This run uses the IHP SG13G2 PDK with a modified .lib file. The gates' delay, capacitance and power values were changed, so the results differ from those of the original IHP SG13G2. The other PDK files (.lef, .gds, wire RC) are unchanged.

File: config.mk
export PLATFORM = ihp-sg13g2
export DESIGN_NAME = lq_ctrl_flat
export DESIGN_NICKNAME = d
export VERILOG_FILES = /design/src/rtl/lq_ctrl_if.sv /design/src/rtl/lq_ctrl.sv /design/src/flat_wrapper.sv
export SDC_FILE = /design/constraint.sdc
export NUM_CORES = 1
export LEC_CHECK = 0
export BUFFER_PORTS_ARGS = -buffer_cell sg13g2_buf_2
export CORE_ASPECT_RATIO = 0.8
export CORE_MARGIN = 20
export CORE_UTILIZATION = 35
export CTS_BUF_LIST = sg13g2_buf_4 sg13g2_buf_8
export CTS_CLUSTER_SIZE = 6
export DETAILED_ROUTE_END_ITERATION = 10
export LIB_FILES = /design/modified/sg13g2_stdcell_typ_1p20V_25C.lib
export MAX_ROUTING_LAYER = Metal4
export SLEW_MARGIN = 20
export SYNTH_ARGS = -nofsm -noshare
export SYNTH_HDL_FRONTEND = slang
export SYNTH_SLANG_ARGS = --single-unit
File: constraint.sdc
create_clock -name clock -period 1.4 [get_ports clock]
set_input_delay 0.07 -clock clock [delete_from_list [all_inputs] [get_ports clock]]
set_output_delay 0.07 -clock clock [all_outputs]
set_load 0.01 [all_outputs]
File: src/rtl/lq_ctrl_if.sv
// Load-queue controller bus: dispatch, entry status, retire and data-memory handshake.
// master is the controller side, slave is the surrounding pipeline / memory side.
interface lq_ctrl_if #(
    parameter int unsigned LQ_SIZE = 8,
    parameter int unsigned IDX_W   = $clog2(LQ_SIZE)
);
    logic               lq_flush;
    logic               disp_req1;
    logic               disp_req2;
    logic [LQ_SIZE-1:0] entry_addr_valid;
    logic [LQ_SIZE-1:0] entry_value_valid;
    logic               retire_head;
    logic               mem_req_ack;
    logic               mem_resp_valid;

    logic [LQ_SIZE-1:0] alloc_sel1;
    logic [LQ_SIZE-1:0] alloc_sel2;
    logic [IDX_W-1:0]   alloc_idx1;
    logic [IDX_W-1:0]   alloc_idx2;
    logic               lq_stall;
    logic [LQ_SIZE-1:0] free_sel;
    logic               clean_all;
    logic               mem_req_valid;
    logic [IDX_W-1:0]   mem_req_idx;
    logic [LQ_SIZE-1:0] resp_sel;
    logic               head_ready;
    logic [IDX_W:0]     lq_count;

    modport master (
        input  lq_flush, disp_req1, disp_req2, entry_addr_valid, entry_value_valid,
               retire_head, mem_req_ack, mem_resp_valid,
        output alloc_sel1, alloc_sel2, alloc_idx1, alloc_idx2, lq_stall, free_sel,
               clean_all, mem_req_valid, mem_req_idx, resp_sel, head_ready, lq_count
    );

    modport slave (
        output lq_flush, disp_req1, disp_req2, entry_addr_valid, entry_value_valid,
               retire_head, mem_req_ack, mem_resp_valid,
        input  alloc_sel1, alloc_sel2, alloc_idx1, alloc_idx2, lq_stall, free_sel,
               clean_all, mem_req_valid, mem_req_idx, resp_sel, head_ready, lq_count
    );
endinterface

File: src/rtl/lq_ctrl.sv
// Load-queue controller: circular allocation (up to two per cycle), oldest-first issue to a
// single-port data memory with one request in flight, response steering, head retire, flush.
module lq_ctrl #(
    parameter int unsigned LQ_SIZE = 8,
    parameter int unsigned IDX_W   = $clog2(LQ_SIZE)
) (
    input  logic     clock,
    input  logic     reset,
    lq_ctrl_if.master bus
);
    typedef enum logic [1:0] {StIdle, StReq, StWait, StDrain} mem_st_e;

    function automatic logic [LQ_SIZE-1:0] onehot(input logic [IDX_W-1:0] idx);
        onehot      = '0;
        onehot[idx] = 1'b1;
    endfunction

    logic [IDX_W-1:0]   head_q, tail_q, req_idx_q;
    logic [IDX_W:0]     count_q;
    logic [LQ_SIZE-1:0] alloc_q, issued_q;
    mem_st_e            st_q;
    logic               mem_req_valid_q;

    logic [1:0]         needed;
    logic [IDX_W:0]     free_cnt;
    logic               cap_stall, do_alloc, do_retire, head_ready;
    logic [IDX_W-1:0]   idx1, idx2, pick_idx, scan_idx;
    logic [LQ_SIZE-1:0] sel1, sel2, free_sel, eligible, resp_sel;
    logic               found, issue_now;

    // Dispatch sizing, index assignment and head retire decode.
    always_comb begin
        needed    = {1'b0, bus.disp_req1} + {1'b0, bus.disp_req2};
        // Free space is taken before this cycle's retire, so a retire only helps next cycle.
        free_cnt  = (IDX_W+1)'(LQ_SIZE) - count_q;
        cap_stall = (IDX_W+1)'(needed) > free_cnt;
        do_alloc  = !bus.lq_flush && !cap_stall && (needed != 2'd0);
        idx1      = tail_q;
        // Slot 2 only takes tail when it is the sole load; otherwise it sits behind slot 1.
        idx2      = (bus.disp_req1 || !bus.disp_req2) ? tail_q + IDX_W'(1) : tail_q;
        sel1      = (do_alloc && bus.disp_req1) ? onehot(idx1) : '0;
        sel2      = (do_alloc && bus.disp_req2) ? onehot(idx2) : '0;
        head_ready = alloc_q[head_q] && bus.entry_value_valid[head_q];
        do_retire = bus.retire_head && head_ready && !bus.lq_flush;
        free_sel  = do_retire ? onehot(head_q) : '0;
    end

    // Oldest-first pick: scan a full circle starting at head; only live entries can match.
    always_comb begin
        eligible = alloc_q & bus.entry_addr_valid & ~issued_q & ~bus.entry_value_valid;
        found    = 1'b0;
        pick_idx = '0;
        scan_idx = '0;
        for (int unsigned i = 0; i < LQ_SIZE; i++) begin
            scan_idx = head_q + IDX_W'(i);
            if (!found && eligible[scan_idx]) begin
                found    = 1'b1;
                pick_idx = scan_idx;
            end
        end
        issue_now = (st_q == StIdle) && found && !bus.lq_flush;
        // Data steering must line up with the memory data beat, so it stays combinational.
        resp_sel  = (st_q == StWait && bus.mem_resp_valid && !bus.lq_flush) ?
                    onehot(req_idx_q) : '0;
    end

    // Queue pointers, occupancy and per-entry allocated/issued bits.
    always_ff @(posedge clock) begin
        if (reset || bus.lq_flush) begin
            head_q   <= '0;
            tail_q   <= '0;
            count_q  <= '0;
            alloc_q  <= '0;
            issued_q <= '0;
        end else begin
            if (do_alloc) tail_q <= tail_q + IDX_W'(needed);
            if (do_retire) head_q <= head_q + IDX_W'(1);
            count_q  <= count_q + (do_alloc ? (IDX_W+1)'(needed) : '0)
                        - (IDX_W+1)'(do_retire);
            alloc_q  <= (alloc_q | sel1 | sel2) & ~free_sel;
            issued_q <= (issued_q & ~(sel1 | sel2)) | (issue_now ? onehot(pick_idx) : '0);
        end
    end

    // Memory request FSM; DRAIN swallows the response of a request squashed in flight.
    always_ff @(posedge clock) begin
        if (reset) begin
            st_q            <= StIdle;
            req_idx_q       <= '0;
            mem_req_valid_q <= 1'b0;
        end else begin
            case (st_q)
                StIdle: begin
                    if (issue_now) begin
                        req_idx_q       <= pick_idx;
                        mem_req_valid_q <= 1'b1;
                        st_q            <= StReq;
                    end
                end
                StReq: begin
                    if (bus.lq_flush) begin
                        mem_req_valid_q <= 1'b0;
                        st_q            <= bus.mem_req_ack ? StDrain : StIdle;
                    end else if (bus.mem_req_ack) begin
                        mem_req_valid_q <= 1'b0;
                        st_q            <= StWait;
                    end
                end
                StWait: begin
                    if (bus.lq_flush) begin
                        st_q <= bus.mem_resp_valid ? StIdle : StDrain;
                    end else if (bus.mem_resp_valid) begin
                        st_q <= StIdle;
                    end
                end
                StDrain: begin
                    if (bus.mem_resp_valid) st_q <= StIdle;
                end
                default: st_q <= StIdle;
            endcase
        end
    end

    assign bus.alloc_sel1    = sel1;
    assign bus.alloc_sel2    = sel2;
    assign bus.alloc_idx1    = idx1;
    assign bus.alloc_idx2    = idx2;
    assign bus.lq_stall      = bus.lq_flush || cap_stall;
    assign bus.free_sel      = free_sel;
    assign bus.clean_all     = bus.lq_flush;
    assign bus.mem_req_valid = mem_req_valid_q;
    assign bus.mem_req_idx   = req_idx_q;
    assign bus.resp_sel      = resp_sel;
    assign bus.head_ready    = head_ready;
    assign bus.lq_count      = count_q;
endmodule

File: src/flat_wrapper.sv
// flat-port wrapper written by rule: the top's interface ports become plain ports
module lq_ctrl_flat 
#(
    parameter int unsigned LQ_SIZE = 8,
    parameter int unsigned IDX_W   = $clog2(LQ_SIZE)
)
  (clock, reset, bus_lq_flush, bus_disp_req1, bus_disp_req2, bus_entry_addr_valid, bus_entry_value_valid, bus_retire_head, bus_mem_req_ack, bus_mem_resp_valid, bus_alloc_sel1, bus_alloc_sel2, bus_alloc_idx1, bus_alloc_idx2, bus_lq_stall, bus_free_sel, bus_clean_all, bus_mem_req_valid, bus_mem_req_idx, bus_resp_sel, bus_head_ready, bus_lq_count);
  lq_ctrl_if #(.LQ_SIZE(LQ_SIZE), .IDX_W(IDX_W)) bus_i ();
  input  logic clock;
  input  logic reset;
  input wire logic [$bits(bus_i.lq_flush)-1:0] bus_lq_flush;
  input wire logic [$bits(bus_i.disp_req1)-1:0] bus_disp_req1;
  input wire logic [$bits(bus_i.disp_req2)-1:0] bus_disp_req2;
  input wire logic [$bits(bus_i.entry_addr_valid)-1:0] bus_entry_addr_valid;
  input wire logic [$bits(bus_i.entry_value_valid)-1:0] bus_entry_value_valid;
  input wire logic [$bits(bus_i.retire_head)-1:0] bus_retire_head;
  input wire logic [$bits(bus_i.mem_req_ack)-1:0] bus_mem_req_ack;
  input wire logic [$bits(bus_i.mem_resp_valid)-1:0] bus_mem_resp_valid;
  output wire logic [$bits(bus_i.alloc_sel1)-1:0] bus_alloc_sel1;
  output wire logic [$bits(bus_i.alloc_sel2)-1:0] bus_alloc_sel2;
  output wire logic [$bits(bus_i.alloc_idx1)-1:0] bus_alloc_idx1;
  output wire logic [$bits(bus_i.alloc_idx2)-1:0] bus_alloc_idx2;
  output wire logic [$bits(bus_i.lq_stall)-1:0] bus_lq_stall;
  output wire logic [$bits(bus_i.free_sel)-1:0] bus_free_sel;
  output wire logic [$bits(bus_i.clean_all)-1:0] bus_clean_all;
  output wire logic [$bits(bus_i.mem_req_valid)-1:0] bus_mem_req_valid;
  output wire logic [$bits(bus_i.mem_req_idx)-1:0] bus_mem_req_idx;
  output wire logic [$bits(bus_i.resp_sel)-1:0] bus_resp_sel;
  output wire logic [$bits(bus_i.head_ready)-1:0] bus_head_ready;
  output wire logic [$bits(bus_i.lq_count)-1:0] bus_lq_count;
  assign bus_i.lq_flush = bus_lq_flush;
  assign bus_i.disp_req1 = bus_disp_req1;
  assign bus_i.disp_req2 = bus_disp_req2;
  assign bus_i.entry_addr_valid = bus_entry_addr_valid;
  assign bus_i.entry_value_valid = bus_entry_value_valid;
  assign bus_i.retire_head = bus_retire_head;
  assign bus_i.mem_req_ack = bus_mem_req_ack;
  assign bus_i.mem_resp_valid = bus_mem_resp_valid;
  assign bus_alloc_sel1 = bus_i.alloc_sel1;
  assign bus_alloc_sel2 = bus_i.alloc_sel2;
  assign bus_alloc_idx1 = bus_i.alloc_idx1;
  assign bus_alloc_idx2 = bus_i.alloc_idx2;
  assign bus_lq_stall = bus_i.lq_stall;
  assign bus_free_sel = bus_i.free_sel;
  assign bus_clean_all = bus_i.clean_all;
  assign bus_mem_req_valid = bus_i.mem_req_valid;
  assign bus_mem_req_idx = bus_i.mem_req_idx;
  assign bus_resp_sel = bus_i.resp_sel;
  assign bus_head_ready = bus_i.head_ready;
  assign bus_lq_count = bus_i.lq_count;
  lq_ctrl #(.LQ_SIZE(LQ_SIZE), .IDX_W(IDX_W)) u_core (.clock(clock), .reset(reset), .bus(bus_i));
endmodule
File: ihp-sg13g2_excerpts/config.mk
# From ihp-sg13g2/config.mk (excerpt)
# The design's config.mk overrides what is set with ?=.
export DONT_USE_CELLS += \
sg13g2_lgcp_1 \
sg13g2_sighold \
sg13g2_slgcp_1 \
sg13g2_dfrbp_2
export MIN_ROUTING_LAYER    ?= Metal2
export MAX_ROUTING_LAYER    ?= Metal5
File: ihp-sg13g2_excerpts/tech.lef
# From ihp-sg13g2/lef/sg13g2_tech.lef (excerpt)
LAYER Metal1
  TYPE ROUTING ;
  DIRECTION HORIZONTAL ;
  PITCH 0.42 ;
  WIDTH 0.16 ;
END Metal1
LAYER Metal2
  TYPE ROUTING ;
  DIRECTION VERTICAL ;
  PITCH 0.48 ;
  WIDTH 0.20 ;
END Metal2
LAYER Metal3
  TYPE ROUTING ;
  DIRECTION HORIZONTAL ;
  PITCH 0.42 ;
  WIDTH 0.20 ;
END Metal3
LAYER Metal4
  TYPE ROUTING ;
  DIRECTION VERTICAL ;
  PITCH 0.48 ;
  WIDTH 0.20 ;
END Metal4
LAYER Metal5
  TYPE ROUTING ;
  DIRECTION HORIZONTAL ;
  PITCH 0.42 ;
  WIDTH 0.20 ;
END Metal5
# From ihp-sg13g2/lef/sg13g2_stdcell.lef (excerpt)
SITE CoreSite
  CLASS CORE ;
  SIZE 0.48 BY 3.78 ;
END CoreSite
File: ihp-sg13g2_excerpts/setRC.tcl
# From ihp-sg13g2/setRC.tcl (excerpt)
# Resistance in kohm and capacitance in pF, per um of wire. Final timing uses extracted values instead.
set_layer_rc -layer Metal2 -resistance 2.53519E-03 -capacitance 1.69121E-04
set_layer_rc -layer Metal3 -resistance 1.54329E-03 -capacitance 1.82832E-04
set_layer_rc -layer Metal4 -resistance 6.31424E-04 -capacitance 1.66454E-04
set_layer_rc -layer Metal5 -resistance 6.84051E-04 -capacitance 8.57431E-05
set_wire_rc -signal -resistance 2.07259E-03 -capacitance 1.73072E-04
set_wire_rc -clock -resistance 2.48603E-03 -capacitance 1.44812E-04
File: ihp-sg13g2_excerpts/modified/cells.lib
/* modified .lib: these are not the original PDK's values */
/* An excerpt, not the whole library; the values are the modified ones that the flow read. It holds,
   for a selection of cell families, the type with the most total area after synthesis of run 1.
   Some cells of the worst setup path after layout of run 1 are included. Some of that path's arcs
   have their delay table, with only the index points near the path's slews and loads. The other
   tables are samples, cut to their first index points. Everything else is left out. */
/* /design/modified/sg13g2_stdcell_typ_1p20V_25C.lib (modified) */
library (sg13g2_stdcell_typ_1p20V_25C) {
  delay_model : table_lookup;
  capacitive_load_unit (1,pf);
  leakage_power_unit : "1pW";
  time_unit : "1ns";
  voltage_unit : "1V";
  nom_voltage : 1.2;
  power_lut_template (POWER_7x7ds1) {
    variable_1 : input_transition_time;
    variable_2 : total_output_net_capacitance;
  }
  lu_table_template (TIMING_DELAY_7x7ds1) {
    variable_1 : input_net_transition;
    variable_2 : total_output_net_capacitance;
  }
  power_lut_template (passive_POWER_7x1ds1) {
    variable_1 : input_transition_time;
  }
  cell (sg13g2_a21oi_1) {
    area : 9.072;
    cell_leakage_power : 99.595;
    pin (Y) {
      direction : "output";
      function : "!((A1*A2)+B1)";
      timing () {
        related_pin : "A1";
        timing_sense : negative_unate;
        timing_type : combinational;
        cell_rise (TIMING_DELAY_7x7ds1) {
          index_1 ("0.0186, 0.0966, 0.174, 0.3294, 0.6408");
          index_2 ("0.001, 0.0234");
          values ( \
            "0.0258006, 0.0982867", \
            "0.0399563, 0.116139", \
            "0.0477051, 0.131149", \
            "0.0573326, 0.157618", \
            "0.0678463, 0.19952" \
          );
        }
      }
    }
    pin (A1) {
      direction : "input";
      capacitance : 0.00262211;
      rise_capacitance : 0.00259775;
      fall_capacitance : 0.00264647;
    }
    pin (A2) {
      direction : "input";
      capacitance : 0.00265306;
      rise_capacitance : 0.00269336;
      fall_capacitance : 0.00261275;
    }
    pin (B1) {
      direction : "input";
      capacitance : 0.00250411;
      rise_capacitance : 0.00256546;
      fall_capacitance : 0.00244278;
    }
  }
  cell (sg13g2_and2_1) {
    area : 9.072;
    cell_leakage_power : 166.508;
    pin (X) {
      direction : "output";
      function : "(A*B)";
    }
    pin (A) {
      direction : "input";
      capacitance : 0.00287309;
      rise_capacitance : 0.00287514;
      fall_capacitance : 0.00287104;
    }
    pin (B) {
      direction : "input";
      capacitance : 0.00286582;
      rise_capacitance : 0.00292613;
      fall_capacitance : 0.0028055;
    }
  }
  cell (sg13g2_and3_1) {
    area : 12.7008;
    pin (X) {
      direction : "output";
      function : "(A*B*C)";
      timing () {
        related_pin : "C";
        timing_sense : positive_unate;
        timing_type : combinational;
        cell_fall (TIMING_DELAY_7x7ds1) {
          index_1 ("0.0186, 0.0966, 0.174");
          index_2 ("0.001, 0.0234");
          values ( \
            "0.0663598, 0.122696", \
            "0.103294, 0.16032", \
            "0.128325, 0.18667" \
          );
        }
      }
    }
    pin (A) {
      direction : "input";
      capacitance : 0.00286536;
      rise_capacitance : 0.00285732;
      fall_capacitance : 0.0028734;
    }
    pin (B) {
      direction : "input";
      capacitance : 0.00284128;
      rise_capacitance : 0.00288888;
      fall_capacitance : 0.00279369;
    }
    pin (C) {
      direction : "input";
      capacitance : 0.0028504;
      rise_capacitance : 0.00291157;
      fall_capacitance : 0.00278924;
    }
  }
  cell (sg13g2_buf_1) {
    area : 7.2576;
    cell_leakage_power : 124.658;
    pin (X) {
      direction : "output";
      function : "A";
      timing () {
        related_pin : "A";
        timing_sense : positive_unate;
        timing_type : combinational;
        cell_fall (TIMING_DELAY_7x7ds1) {
          index_1 ("0.0186, 0.0966, 0.174");
          index_2 ("0.001, 0.0234");
          values ( \
            "0.031092, 0.0636557", \
            "0.050434, 0.0838602", \
            "0.0621984, 0.0964438" \
          );
        }
      }
    }
    pin (A) {
      direction : "input";
      capacitance : 0.00167491;
      rise_capacitance : 0.00169662;
      fall_capacitance : 0.0016532;
    }
  }
  cell (sg13g2_dfrbpq_1) {
    area : 48.9888;
    cell_leakage_power : 684.091;
    pin (Q) {
      direction : "output";
      function : "IQ";
      timing () {
        related_pin : "CLK";
        timing_sense : non_unate;
        timing_type : rising_edge;
        cell_fall (TIMING_DELAY_7x7ds1) {
          index_1 ("0.0186, 0.0966");
          index_2 ("0.001, 0.0234");
          values ( \
            "0.152742, 0.207027", \
            "0.189975, 0.244384" \
          );
        }
      }
    }
    pin (CLK) {
      direction : "input";
      capacitance : 0.00202187;
      rise_capacitance : 0.00216763;
      fall_capacitance : 0.00185181;
      internal_power () {
        rise_power (passive_POWER_7x1ds1) {
          index_1 ("0.0186, 0.0966, 0.174");
          values ( \
            "0.0131457, 0.012686, 0.0127174" \
          );
        }
      }
    }
    pin (D) {
      direction : "input";
      capacitance : 0.00103632;
      rise_capacitance : 0.00102896;
      fall_capacitance : 0.0010437;
    }
    pin (RESET_B) {
      direction : "input";
      capacitance : 0.00371326;
      rise_capacitance : 0.00372051;
      fall_capacitance : 0.00370722;
    }
    ff (IQ,IQN) {
      clear : "RESET_B'";
      clocked_on : "CLK";
      next_state : "D";
    }
  }
  cell (sg13g2_inv_1) {
    area : 5.4432;
    cell_leakage_power : 82.5342;
    pin (Y) {
      direction : "output";
      function : "!(A)";
      timing () {
        related_pin : "A";
        timing_sense : negative_unate;
        timing_type : combinational;
        cell_rise (TIMING_DELAY_7x7ds1) {
          index_1 ("0.0186, 0.0966, 0.174");
          index_2 ("0.001, 0.0234, 0.039");
          values ( \
            "0.0133671, 0.055183, 0.0832891", \
            "0.0258917, 0.0827964, 0.112022", \
            "0.0321485, 0.10467, 0.137304" \
          );
        }
      }
    }
    pin (A) {
      direction : "input";
      capacitance : 0.00229396;
      rise_capacitance : 0.00233536;
      fall_capacitance : 0.00225257;
    }
  }
  cell (sg13g2_mux4_1) {
    area : 38.1024;
    cell_leakage_power : 492.874;
    pin (X) {
      direction : "output";
      function : "(A0*(!S0*!S1))+(A1*(S0*!S1))+(A2*(!S0*S1))+(A3*(S0*S1))";
      timing () {
        related_pin : "A2";
        timing_sense : positive_unate;
        timing_type : combinational;
        cell_rise (TIMING_DELAY_7x7ds1) {
          index_1 ("0.0186, 0.0966, 0.174");
          index_2 ("0.001, 0.0234, 0.039");
          values ( \
            "0.0769338, 0.120466, 0.144836", \
            "0.095249, 0.138832, 0.163206", \
            "0.110528, 0.154658, 0.179087" \
          );
        }
      }
      internal_power () {
        related_pin : "S1";
        rise_power (POWER_7x7ds1) {
          index_1 ("0.0186, 0.0966");
          index_2 ("0.001, 0.0234, 0.039");
          values ( \
            "0.00609791, 0.00634325, 0.00638072", \
            "0.00633849, 0.00663566, 0.00665518" \
          );
        }
      }
    }
    pin (A0) {
      direction : "input";
      capacitance : 0.00205898;
      rise_capacitance : 0.00209115;
      fall_capacitance : 0.0020268;
    }
    pin (A1) {
      direction : "input";
      capacitance : 0.00204221;
      rise_capacitance : 0.00207241;
      fall_capacitance : 0.00201202;
    }
    pin (A2) {
      direction : "input";
      capacitance : 0.00205798;
      rise_capacitance : 0.00208887;
      fall_capacitance : 0.00202708;
    }
    pin (A3) {
      direction : "input";
      capacitance : 0.00210368;
      rise_capacitance : 0.00213371;
      fall_capacitance : 0.00207364;
    }
    pin (S0) {
      direction : "input";
      capacitance : 0.0061041;
      rise_capacitance : 0.00727469;
      fall_capacitance : 0.00493351;
    }
    pin (S1) {
      direction : "input";
      capacitance : 0.00371336;
      rise_capacitance : 0.00375424;
      fall_capacitance : 0.00367247;
    }
  }
  cell (sg13g2_nand2_1) {
    area : 7.2576;
    cell_leakage_power : 99.1196;
    pin (Y) {
      direction : "output";
      function : "!(A*B)";
      timing () {
        related_pin : "B";
        timing_sense : negative_unate;
        timing_type : combinational;
        cell_rise (TIMING_DELAY_7x7ds1) {
          index_1 ("0.0186, 0.0966");
          index_2 ("0.001, 0.0234, 0.039");
          values ( \
            "0.0182706, 0.0622635, 0.0921398", \
            "0.0360433, 0.0920964, 0.122829" \
          );
        }
      }
    }
    pin (A) {
      direction : "input";
      capacitance : 0.00291479;
      rise_capacitance : 0.00295692;
      fall_capacitance : 0.00287266;
    }
    pin (B) {
      direction : "input";
      capacitance : 0.0030079;
      rise_capacitance : 0.00312699;
      fall_capacitance : 0.0028888;
    }
  }
  cell (sg13g2_nor2_1) {
    area : 7.2576;
    cell_leakage_power : 113.605;
    pin (Y) {
      direction : "output";
      function : "!(A+B)";
      internal_power () {
        related_pin : "B";
        rise_power (POWER_7x7ds1) {
          index_1 ("0.0186, 0.0966, 0.174");
          index_2 ("0.001, 0.0234");
          values ( \
            "0.00193233, 0.00229375", \
            "0.00186016, 0.00207464", \
            "0.00199346, 0.0020555" \
          );
        }
      }
    }
    pin (A) {
      direction : "input";
      capacitance : 0.00301027;
      rise_capacitance : 0.00298206;
      fall_capacitance : 0.00303849;
    }
    pin (B) {
      direction : "input";
      capacitance : 0.00288987;
      rise_capacitance : 0.00296284;
      fall_capacitance : 0.00281689;
    }
  }
  cell (sg13g2_nor2b_2) {
    area : 12.7008;
    pin (Y) {
      direction : "output";
      function : "!(A+!B_N)";
      timing () {
        related_pin : "B_N";
        timing_sense : positive_unate;
        timing_type : combinational;
        cell_fall (TIMING_DELAY_7x7ds1) {
          index_1 ("0.0186, 0.0966");
          index_2 ("0.001, 0.0468, 0.078");
          values ( \
            "0.0525372, 0.0973327, 0.124429", \
            "0.08013, 0.125713, 0.152861" \
          );
        }
      }
    }
    pin (A) {
      direction : "input";
      capacitance : 0.00561493;
      rise_capacitance : 0.0057697;
      fall_capacitance : 0.00546018;
    }
    pin (B_N) {
      direction : "input";
      capacitance : 0.00265367;
      rise_capacitance : 0.00269777;
      fall_capacitance : 0.00260956;
    }
  }
  cell (sg13g2_o21ai_1) {
    area : 9.072;
    cell_leakage_power : 189.96;
    pin (Y) {
      direction : "output";
      function : "!((A1+A2)*B1)";
      timing () {
        related_pin : "A1";
        timing_sense : negative_unate;
        timing_type : combinational;
        cell_rise (TIMING_DELAY_7x7ds1) {
          index_1 ("0.0186, 0.0966, 0.174");
          index_2 ("0.001, 0.0234");
          values ( \
            "0.046789, 0.156539", \
            "0.0667438, 0.179222", \
            "0.0797188, 0.198635" \
          );
        }
      }
    }
    pin (A1) {
      direction : "input";
      capacitance : 0.00384357;
      rise_capacitance : 0.00394917;
      fall_capacitance : 0.00373797;
    }
    pin (A2) {
      direction : "input";
      capacitance : 0.00380828;
      rise_capacitance : 0.0040214;
      fall_capacitance : 0.00359517;
    }
    pin (B1) {
      direction : "input";
      capacitance : 0.00365898;
      rise_capacitance : 0.00376157;
      fall_capacitance : 0.00355639;
    }
  }
  cell (sg13g2_or2_1) {
    area : 9.072;
    cell_leakage_power : 102.257;
    pin (X) {
      direction : "output";
      function : "(A+B)";
    }
    pin (A) {
      direction : "input";
      capacitance : 0.00204906;
      rise_capacitance : 0.00204122;
      fall_capacitance : 0.0020569;
    }
    pin (B) {
      direction : "input";
      capacitance : 0.00190661;
      rise_capacitance : 0.00194964;
      fall_capacitance : 0.00186357;
    }
  }
  cell (sg13g2_or4_1) {
    area : 14.5152;
    pin (X) {
      direction : "output";
      function : "(A+B+C+D)";
      timing () {
        related_pin : "A";
        timing_sense : positive_unate;
        timing_type : combinational;
        cell_fall (TIMING_DELAY_7x7ds1) {
          index_1 ("0.0186, 0.0966");
          index_2 ("0.0234, 0.039");
          values ( \
            "0.161242, 0.185469", \
            "0.176679, 0.20133" \
          );
        }
      }
    }
    pin (A) {
      direction : "input";
      capacitance : 0.00214792;
      rise_capacitance : 0.00215885;
      fall_capacitance : 0.00213698;
    }
    pin (B) {
      direction : "input";
      capacitance : 0.00207263;
      rise_capacitance : 0.00210177;
      fall_capacitance : 0.00204351;
    }
    pin (C) {
      direction : "input";
      capacitance : 0.00204544;
      rise_capacitance : 0.00208776;
      fall_capacitance : 0.00200314;
    }
    pin (D) {
      direction : "input";
      capacitance : 0.0019773;
      rise_capacitance : 0.00206385;
      fall_capacitance : 0.00189075;
    }
  }
  cell (sg13g2_tiehi) {
    area : 7.2576;
    cell_leakage_power : 59.2274;
    pin (L_HI) {
      direction : "output";
      function : "1";
    }
  }
  cell (sg13g2_xnor2_1) {
    area : 14.5152;
    cell_leakage_power : 223.982;
    pin (Y) {
      direction : "output";
      function : "!(A^B)";
      timing () {
        related_pin : "A";
        timing_sense : non_unate;
        timing_type : combinational;
        cell_rise (TIMING_DELAY_7x7ds1) {
          index_1 ("0.0186, 0.0966");
          index_2 ("0.001, 0.0234");
          values ( \
            "0.0435169, 0.149132", \
            "0.0655502, 0.174866" \
          );
        }
      }
    }
    pin (A) {
      direction : "input";
      capacitance : 0.00528448;
      rise_capacitance : 0.00531568;
      fall_capacitance : 0.00525328;
    }
    pin (B) {
      direction : "input";
      capacitance : 0.00478301;
      rise_capacitance : 0.00480303;
      fall_capacitance : 0.00476299;
    }
  }
}
The following results are with the modified .lib, not the original.
== Use of the excerpt's cells after synthesis of run 1 ==
{| class="wikitable"
|+ Cells by type
! cell !! number !! area of all instances (um2)
|-
| dfrbpq_1 || 32 || 1,567.6
|-
| mux4_1 || 11 || 419.1
|-
| nor2_1 || 57 || 413.7
|-
| o21ai_1 || 32 || 290.3
|-
| nand2_1 || 31 || 225.0
|-
| a21oi_1 || 21 || 190.5
|-
| and2_1 || 21 || 190.5
|-
| xnor2_1 || 13 || 188.7
|-
| nor2b_2 || 13 || 165.1
|-
| buf_1 || 17 || 123.4
|-
| and3_1 || 6 || 76.2
|-
| inv_1 || 11 || 59.9
|-
| or2_1 || 6 || 54.4
|-
| or4_1 || 2 || 29.0
|-
| tiehi || 1 || 7.3
|-
| other types (21) || 149 || 1,708.8
|-
| all cells || 423 || 5,709.6
|}

== Cell delays on the worst setup path of the routed design of run 1 ==
Extracted parasitics: loads include the wires, and delays are computed at the effective capacitance, not at the whole load.

* Kind: register to register
* Launch clock arrival: 0.0851 ns

{| class="wikitable"
|+ Arcs
! cell !! pins !! edge in and out !! wire delay to the input (ns) !! input slew (ns) !! load capacitance (pF) !! arc delay (ns) !! output arrival (ns)
|-
| dfrbpq_1 || CLK -> Q || rise -> fall || 0.0000 || 0.0131 || 0.0212 || 0.1988 || 0.2839
|-
| nor2b_2 || B_N -> Y || fall -> fall || 0.0004 || 0.0720 || 0.0180 || 0.0881 || 0.3724
|-
| buf_1 || A -> X || fall -> fall || 0.0003 || 0.0335 || 0.0065 || 0.0428 || 0.4156
|-
| nand2_1 || B -> Y || fall -> rise || 0.0001 || 0.0175 || 0.0073 || 0.0303 || 0.4459
|-
| mux4_1 || A2 -> X || rise -> rise || 0.0000 || 0.0286 || 0.0220 || 0.1198 || 0.5657
|-
| nand4_1 || D -> Y || rise -> fall || 0.0004 || 0.0592 || 0.0232 || 0.1890 || 0.7551
|-
| a21oi_1 || A1 -> Y || fall -> rise || 0.0005 || 0.1929 || 0.0141 || 0.0989 || 0.8544
|-
| a21oi_1 || A1 -> Y || rise -> fall || 0.0001 || 0.0803 || 0.0210 || 0.0857 || 0.9402
|-
| and3_1 || C -> X || fall -> fall || 0.0005 || 0.0778 || 0.0112 || 0.1202 || 1.0609
|-
| or4_1 || A -> X || fall -> fall || 0.0001 || 0.0442 || 0.0238 || 0.1666 || 1.2277
|-
| buf_1 || A -> X || fall -> fall || 0.0005 || 0.0621 || 0.0055 || 0.0485 || 1.2766
|-
| a21oi_1 || A1 -> Y || fall -> rise || 0.0000 || 0.0164 || 0.0022 || 0.0293 || 1.3060
|}

* Data arrival time: 1.3060 ns
* Required time: 1.3684 ns
* Path slack: 0.0625 ns

The following results are with the modified .lib, not the original.
==> results of run 1 <==
==> metal layers <==
layer | vias to the layer above | global-route usage (%)
Metal5 | - | -
Metal4 | 0 | 0.177
Metal3 | 109 | 12.0
Metal2 | 1569 | 17.2
Metal1 | 1737 | -
==> cell usage in the layout (no fill, tap or decap), types with 5 or more instances in the layout <==
| master | count |
|---|---|
| a21o_1 | 6 |
| a21oi_1 | 21 |
| a221oi_1 | 10 |
| a22oi_1 | 9 |
| and2_1 | 17 |
| and2_2 | 6 |
| and3_1 | 6 |
| buf_1 | 44 |
| buf_2 | 73 |
| buf_8 | 9 |
| dfrbpq_1 | 30 |
| inv_1 | 11 |
| mux2_1 | 6 |
| mux4_1 | 11 |
| nand2_1 | 30 |
| nand2b_1 | 11 |
| nand3_1 | 24 |
| nand4_1 | 10 |
| nor2_1 | 57 |
| nor2b_1 | 5 |
| nor2b_2 | 13 |
| nor3_1 | 27 |
| nor4_1 | 6 |
| o21ai_1 | 32 |
| or2_1 | 6 |
| tiehi | 32 |
| xnor2_1 | 13 |
==> report_power, final <==
part	internal [mW]	switching, mW
clock network	0.519	0.205
registers	1.50	0.0112
logic	0.0817	0.122
total	2.10	0.338
==> state kept, by name, summed over array words and instances (netlist names) <==
signal / flops
u_core.alloc_q: 8
u_core.bus.alloc_idx1: 3
u_core.bus.lq_count: 4
u_core.bus.mem_req_idx: 3
u_core.st_q: 2
u_core.head_q: 3
u_core.bus.mem_req_valid: 1
u_core.issued_q: 8
==> repair_timing <==
item | 4_1_cts | 5_1_grt
endpoints found under the setup margin | 0 | 13
setup buffers | 0 | 8
resized for setup | 0 | 8
==> area by class of cell <==
| cell class | instances | area share [%] |
|---|---|---|
| Timing Repair Buffer | 117 | 14.5 |
| Tie cell | 32 | 3.44 |
| Clock buffer | 9 | 3.14 |
| Inverter | 12 | 0.994 |
| Sequential cell | 32 | 23.3 |
| Multi-Input combinational cell | 343 | 54.6 |
==> critical path, stage by stage (launching register included) <==
cell and delay (ps):
dfrbpq_1 200, nor2b_2 90, buf_1 40, nand2_1 30, mux4_1 120, nand4_1 190, a21oi_1 100, a21oi_1 90
and3_1 120, or4_1 170, buf_1 50, a21oi_1 30
==> kinds of logic (layout without fill, tap and decap cells) <==
group | Yosys count | after routing | share of synthesized area (%)
AND/OR/NAND/NOR | 231 | 231 | 36.8
buffers and inverters | 47 | 138 | 8.04
other | 1 | 32 | 0.127
AO/OA/AOI/OAI | 78 | 78 | 14.0
XOR/XNOR | 17 | 17 | 4.32
multiplexers | 17 | 17 | 9.25
flip-flops | 32 | 32 | 27.5
==> path summary, 6_finish.rpt <==
path,cells after the start,endpoint
max,11,u_core.bus.mem_req_idx[1]
min,2,u_core.bus.mem_req_valid
max reg2reg,11,u_core.bus.mem_req_idx[1]
min reg2reg,2,u_core.issued_q[2]
==> through the flow <==
step           setup WS (ps)  cell area [um2]  hold slack (ps)  TNS (ps)  power, mW
3_5_place_dp            16.6             6460              185         0       1.72
2_1_floorplan            262             5930              150         0       1.64
6_report                62.5             6750             94.8         0       2.44
3_3_place_gp            28.6             6460              183         0       1.72
5_1_grt                -14.5             6750             91.5     -78.2       2.51
4_1_cts                 7.34             6680             90.3         0       2.45
==> summary.txt, run 1 <==
Logic synthesis
  – Most numerous cell in the Yosys netlist: nor2_1
  – Largest cells by area after synthesis: dfrbpq_1 27%, mux4_1 7.3%, nor2_1 7.2%
  – Avg Cell Area, Syn: approximately 13 um2
  – Leading area contributor after synthesis: dfrbpq_1
  – Top cell type's share of synthesized area: 27.5%
  – Seq/Total Area, Yosys: 27.5%
  – Flops & latches, synth: 32
  – Ys Warns: 1
  – Post-synth top cells: 57 x nor2_1, 32 x dfrbpq_1, 32 x o21ai_1, 31 x nand2_1, 27 x nor3_1
  – Unique masters post-synth: 36
  – Most common flop cell mapped by yosys: dfrbpq_1
  – Netlist Area Pre-Place: between 0.005 and 0.006 mm2
  – Post-Syn Instances: 423

Clocking
  – CTS Root Cell: buf_8
  – Sinks on Clock Net: 32
  – Maximum clock insertion buffer count: 2
  – Skew-Pair Late Insertion Delay: roughly 90 ps
  – CTS tree: done
  – H-tree depth: 3
  – TritonCTS Buffers: 9
  – CTS Hold Bufs: 0
  – CTS clock-pin slew for the worst setup and hold paths: approximately 10 ps

STA
  – Pins Over Slew Limit: 0
  – Final Critical Period: approximately 1300 ps
  – Skew final: 2.41 ps
  – Actual slew at the worst max-slew pin: around 320 ps
  – Fin crit share: 95.5%
  – Fmax: 748 MHz
  – Finish-stage setup viols: 0
  – Final Hold Fails: 0
  – Max-fanout violation count: 0
  – Slew HR: 87.2%

Final layout
  – Util after Layout: 43.2%
  – Multi-input gate area: 0.00369 mm2
  – Share of cells above drive strength 1: 20.4%
  – Nets: about 570
  – Inserted Diodes: 0
  – Fill cells: around 1000
  – Area delta synth->final: 18.2%
  – Final Non-Filler Cells: ~550
  – Sequential Area: 0.00157 mm2

Die
  – Tapcells: 0
  – Ports: 73
  – Cell Rows: 29
  – Starting Density: 36.5%
  – Core Area: approximately 0.016 mm2
  – Chip height: between 150 and 200 um
  – Die area: 0.0282 mm2
  – Die Wd: ~180 um

Setup path
  – Critical path origin: u_core.alloc_q[4]
  – CP Max Fanout: 5
  – Internal reg-to-reg setup slack: 60 ps
  – R2r startpoint: u_core.alloc_q[4]
  – Arrival time worst endpoint: between 1000 and 1500 ps
  – Startpoint types: flip-flop
  – Setup Crit Path Kind: flip-flop to flip-flop
  – Required @ worst endpoint: roughly 1400 ps
  – Crit. End Element: flip-flop

Power and ir drop
  – Power per Cell Area: 362 mW/mm2
  – Leak: 605 nW
  – Worst ir drop on vdd: around 5200 uV

Flow run
  – Max_cap viols: 0

Outcome
  – Status: completed

GRT
  – Largest net degree at the start of global routing: 9
  – Global Route Usage Sum: 9.99%
  – Vias in the first global route: approximately 3500
  – Initial antenna violation count: 0
  – First-pass GRT wire length: around 23 mm
  – Total gr overflow: 0

Route
  – Number of DRC markers in iteration 0: 299
  – Drc violations: 0
  – DRT Pass-1 Iters: 4
  – Routed Antenna Nets: 0
  – WL Metal3: 7.08 mm
  – Total number of vias: 3415
  – Top Layer Used: Metal4
  – DRT Wirelength: about 15 mm
  – Wire length on Metal2: 7.49 mm
  – Wirelength per Cell: 27.9 um
  – Via-per-instance ratio: approximately 6.3
  – Metal4 WL: 627 um

Worst hold path
  – Min-Delay Path Class: input pin to flip-flop
  – Hold Startpoint: reset

Placement
  – Final RePlAce weighted congestion: about 0.67
  – IO buf count: 72
  – # placed instances: about 530
  – Post-DP HPWL: 12.8 mm
Power figures use the tool's default switching activity.
==> run 2, diff against run 1 <==
==> constraint.sdc (replaced) <==
create_clock -name clock -period 1.3 [get_ports clock]
set_input_delay 0.065 -clock clock [delete_from_list [all_inputs] [get_ports clock]]
set_output_delay 0.065 -clock clock [all_outputs]
set_load 0.01 [all_outputs]
The following results are with the modified .lib, not the original.
==> run 2 against run 1 <==
  * Sequential cell count did not move
  * Final cell count rose by 11%
  * Largest power group unchanged
  * Clock-buffer cell count did not move
==> summary.txt, run 2 (synthesized netlist as in run 1, its figures left out) <==
Setup path
  – CP Max Fanout: 5
  – R2r startpoint: u_core.alloc_q[6]
  – Worst r2r path cells: 12
  – Internal reg-to-reg setup slack: between 20 and 25 ps
  – Startpoint types: flip-flop
  – Required @ worst endpoint: 1260 ps
  – RR Endpoint: u_core.issued_q[6]
  – Crit. End Element: flip-flop
  – Cell at the slowest stage of the critical path: dfrbpq_1
  – Setup Crit Path Kind: flip-flop to flip-flop
  – Arrival time worst endpoint: 1240 ps
  – CP cell instances: nor2b_2 -> and2_1 -> buf_1 -> nor2_1 -> mux4_1 -> nor4_2 -> o21ai_1 -> nand4_1 -> buf_1 -> nand3_1 -> nand2b_2 -> o21ai_1
  – Max incr delay on CP: 170 ps

Route
  – Routed Antenna Nets: 0
  – Drc violations: 0
  – Via-per-instance ratio: 6.06
  – Total number of vias: approximately 3700
  – DRT Wirelength: 16.4 mm
  – Wirelength per Cell: 27.2 um
  – DRT Pass-1 Iters: 5
  – Number of DRC markers in iteration 0: 223

Clocking
  – CTS clock-pin slew for the worst setup and hold paths: 10 ps
  – CTS tree: done
  – Maximum clock insertion buffer count: 2
  – TritonCTS Buffers: 9
  – Skew-Pair Late Insertion Delay: 90 ps
  – CTS Root Cell: buf_8
  – H-tree depth: 3
  – Sinks on Clock Net: 32
  – CTS Hold Bufs: 0

Placement
  – Setup WS pre-CTS: 25.0 ps
  – Final RePlAce weighted congestion: 0.683
  – IO buf count: 72
  – Post-DP HPWL: 13.7 mm

Die
  – Core Area: 0.0156 mm2
  – Ports: 73
  – Chip height: roughly 150 um
  – Starting Density: 36.5%
  – Tapcells: 0
  – Die Wd: between 150 and 200 um
  – Die area: 0.0282 mm2
  – Cell Rows: 29

STA
  – Slew HR: about nine tenths
  – Max-fanout violation count: 0
  – Finish-stage setup viols: 0
  – Skew final: 2.56 ps
  – Slack of the critical path: ~23 ps
  – Pins Over Slew Limit: 0
  – RSZ-0062 raised after global routing: true
  – Actual slew at the worst max-slew pin: 235 ps
  – Final Critical Period: 1280 ps
  – Final Hold Fails: 0
  – Fin crit share: 98.2%
  – Fmax: 783 MHz

Worst hold path
  – Min-Delay Path Class: input pin to flip-flop
  – Hold path cells: 2
  – WHS Endpoint: u_core.st_q[1]
  – Hold Startpoint: reset

Final layout
  – Multi-input gate area: 0.00371 mm2
  – Commonest non-fill, non-tap cell in the layout: buf_1
  – Area delta synth->final: 26.8%
  – Util after Layout: 46.3%
  – Share of cells above drive strength 1: 20.8%
  – Inserted Diodes: 0
  – Commonest non-fill, non-tap cells in the layout: 92 x buf_1, 83 x buf_2, 56 x nor2_1, 32 x o21ai_1, 32 x tiehi
  – Fill cells: 995
  – Nets: 631
  – Sequential Area: 0.00157 mm2

Power and ir drop
  – Power per Cell Area: 367 mW/mm2
  – Worst ir drop on vdd: between 7000 and 8000 uV
  – Leak: 581 nW
  – Clock power frac: just under 30%
  – P_sw: 381 uW
  – Sequential share of power: a little over 60%
  – Combinational share of power: between 8 and 9%
  – Internal: 2.27 mW
  – Switching power as a share of total power: 14.4%

GRT
  – Total gr overflow: 0
  – First-pass GRT wire length: 24.4 mm
  – Global Route Usage Sum: a little over a tenth
  – Initial antenna violation count: 0
  – Largest net degree at the start of global routing: 9
  – Vias in the first global route: ~3700

Outcome
  – Status: completed

Flow run
  – Max_cap viols: 0
run 2: cell count changes in the layout (fill, tap and decap cells not counted), moves of 2 or more:
cell / change
buf_1: +48
buf_2: +10
and2_1: +3
and2_2: -3
buf_4: +2
dfrbpq_1: -2
dfrbpq_2: +2
run 2: through the flow:
stage / cell area (um2) / power, mW / setup TNS (ps) / cells / hold WS, ps
2_1_floorplan: 5930 / 1.77 / 0 / 454 / 145
6_report: 7240 / 2.66 / 0 / 605 / 88.5
5_1_grt: 7240 / 2.74 / -163 / 605 / 79.1
3_3_place_gp: 6750 / 1.86 / 0 / 566 / 176
3_5_place_dp: 6750 / 1.86 / 0 / 566 / 179
4_1_cts: 6960 / 2.66 / 0 / 575 / 78.8
run 2: what timing repair did:
item | CTS | global route
resized for setup | 0 | 17
setup endpoints to repair | 0 | 12
setup buffers | 0 | 30
run 2: area by class of cell:
| class | count | share of cell area (%) |
|---|---|---|
| multi-input cells | 343 | 51.2 |
| flip-flops and latches | 32 | 21.7 |
| repair buffers | 177 | 20.0 |
| tie cells | 32 | 3.21 |
| clock buffers | 9 | 2.93 |
| inverters | 12 | 0.927 |
run 2: how the worst max path moves through the flow:
stage                      start                endpoint  slack (ps)
2_1_floorplan  u_core.alloc_q[4]      u_core.issued_q[3]         160
6_report       u_core.alloc_q[6]      u_core.issued_q[6]          20
3_5_place_dp    u_core.head_q[1]      u_core.issued_q[6]          20
3_3_place_gp    u_core.head_q[1]  u_core.bus.lq_count[3]          50
4_1_cts         u_core.head_q[1]      u_core.issued_q[6]          20
5_1_grt        u_core.alloc_q[4]      u_core.issued_q[6]         -50
run 2: critical path: cells and delay by family (launching register included):
kind / cells / cell delay, ps
compound gates: 2 / 120
buf+inv: 2 / 130
flops: 1 / 170
mux: 1 / 110
simple gates: 7 / 630
run 2: layer usage:
layer   track usage [%]  wire length [um]  vias to the layer above  part of all wire [%]
Metal1                -                 -                     1858                     -
Metal2             18.2              8280                     1680                    50
Metal3             12.6              7520                      126                    46
Metal4            0.145               643                        0                   3.9
Metal5                -                 0                        -                     0
run 2: power by group through the flow:
stage | Sequential [mW] | Clock [mW] | Combinational (mW)
global placement | 1.64 | 0 | 0.222
finish | 1.63 | 0.788 | 0.237
global route | 1.63 | 0.845 | 0.262
CTS | 1.63 | 0.807 | 0.226
floorplan | 1.63 | 0 | 0.132
detailed placement | 1.64 | 0 | 0.225
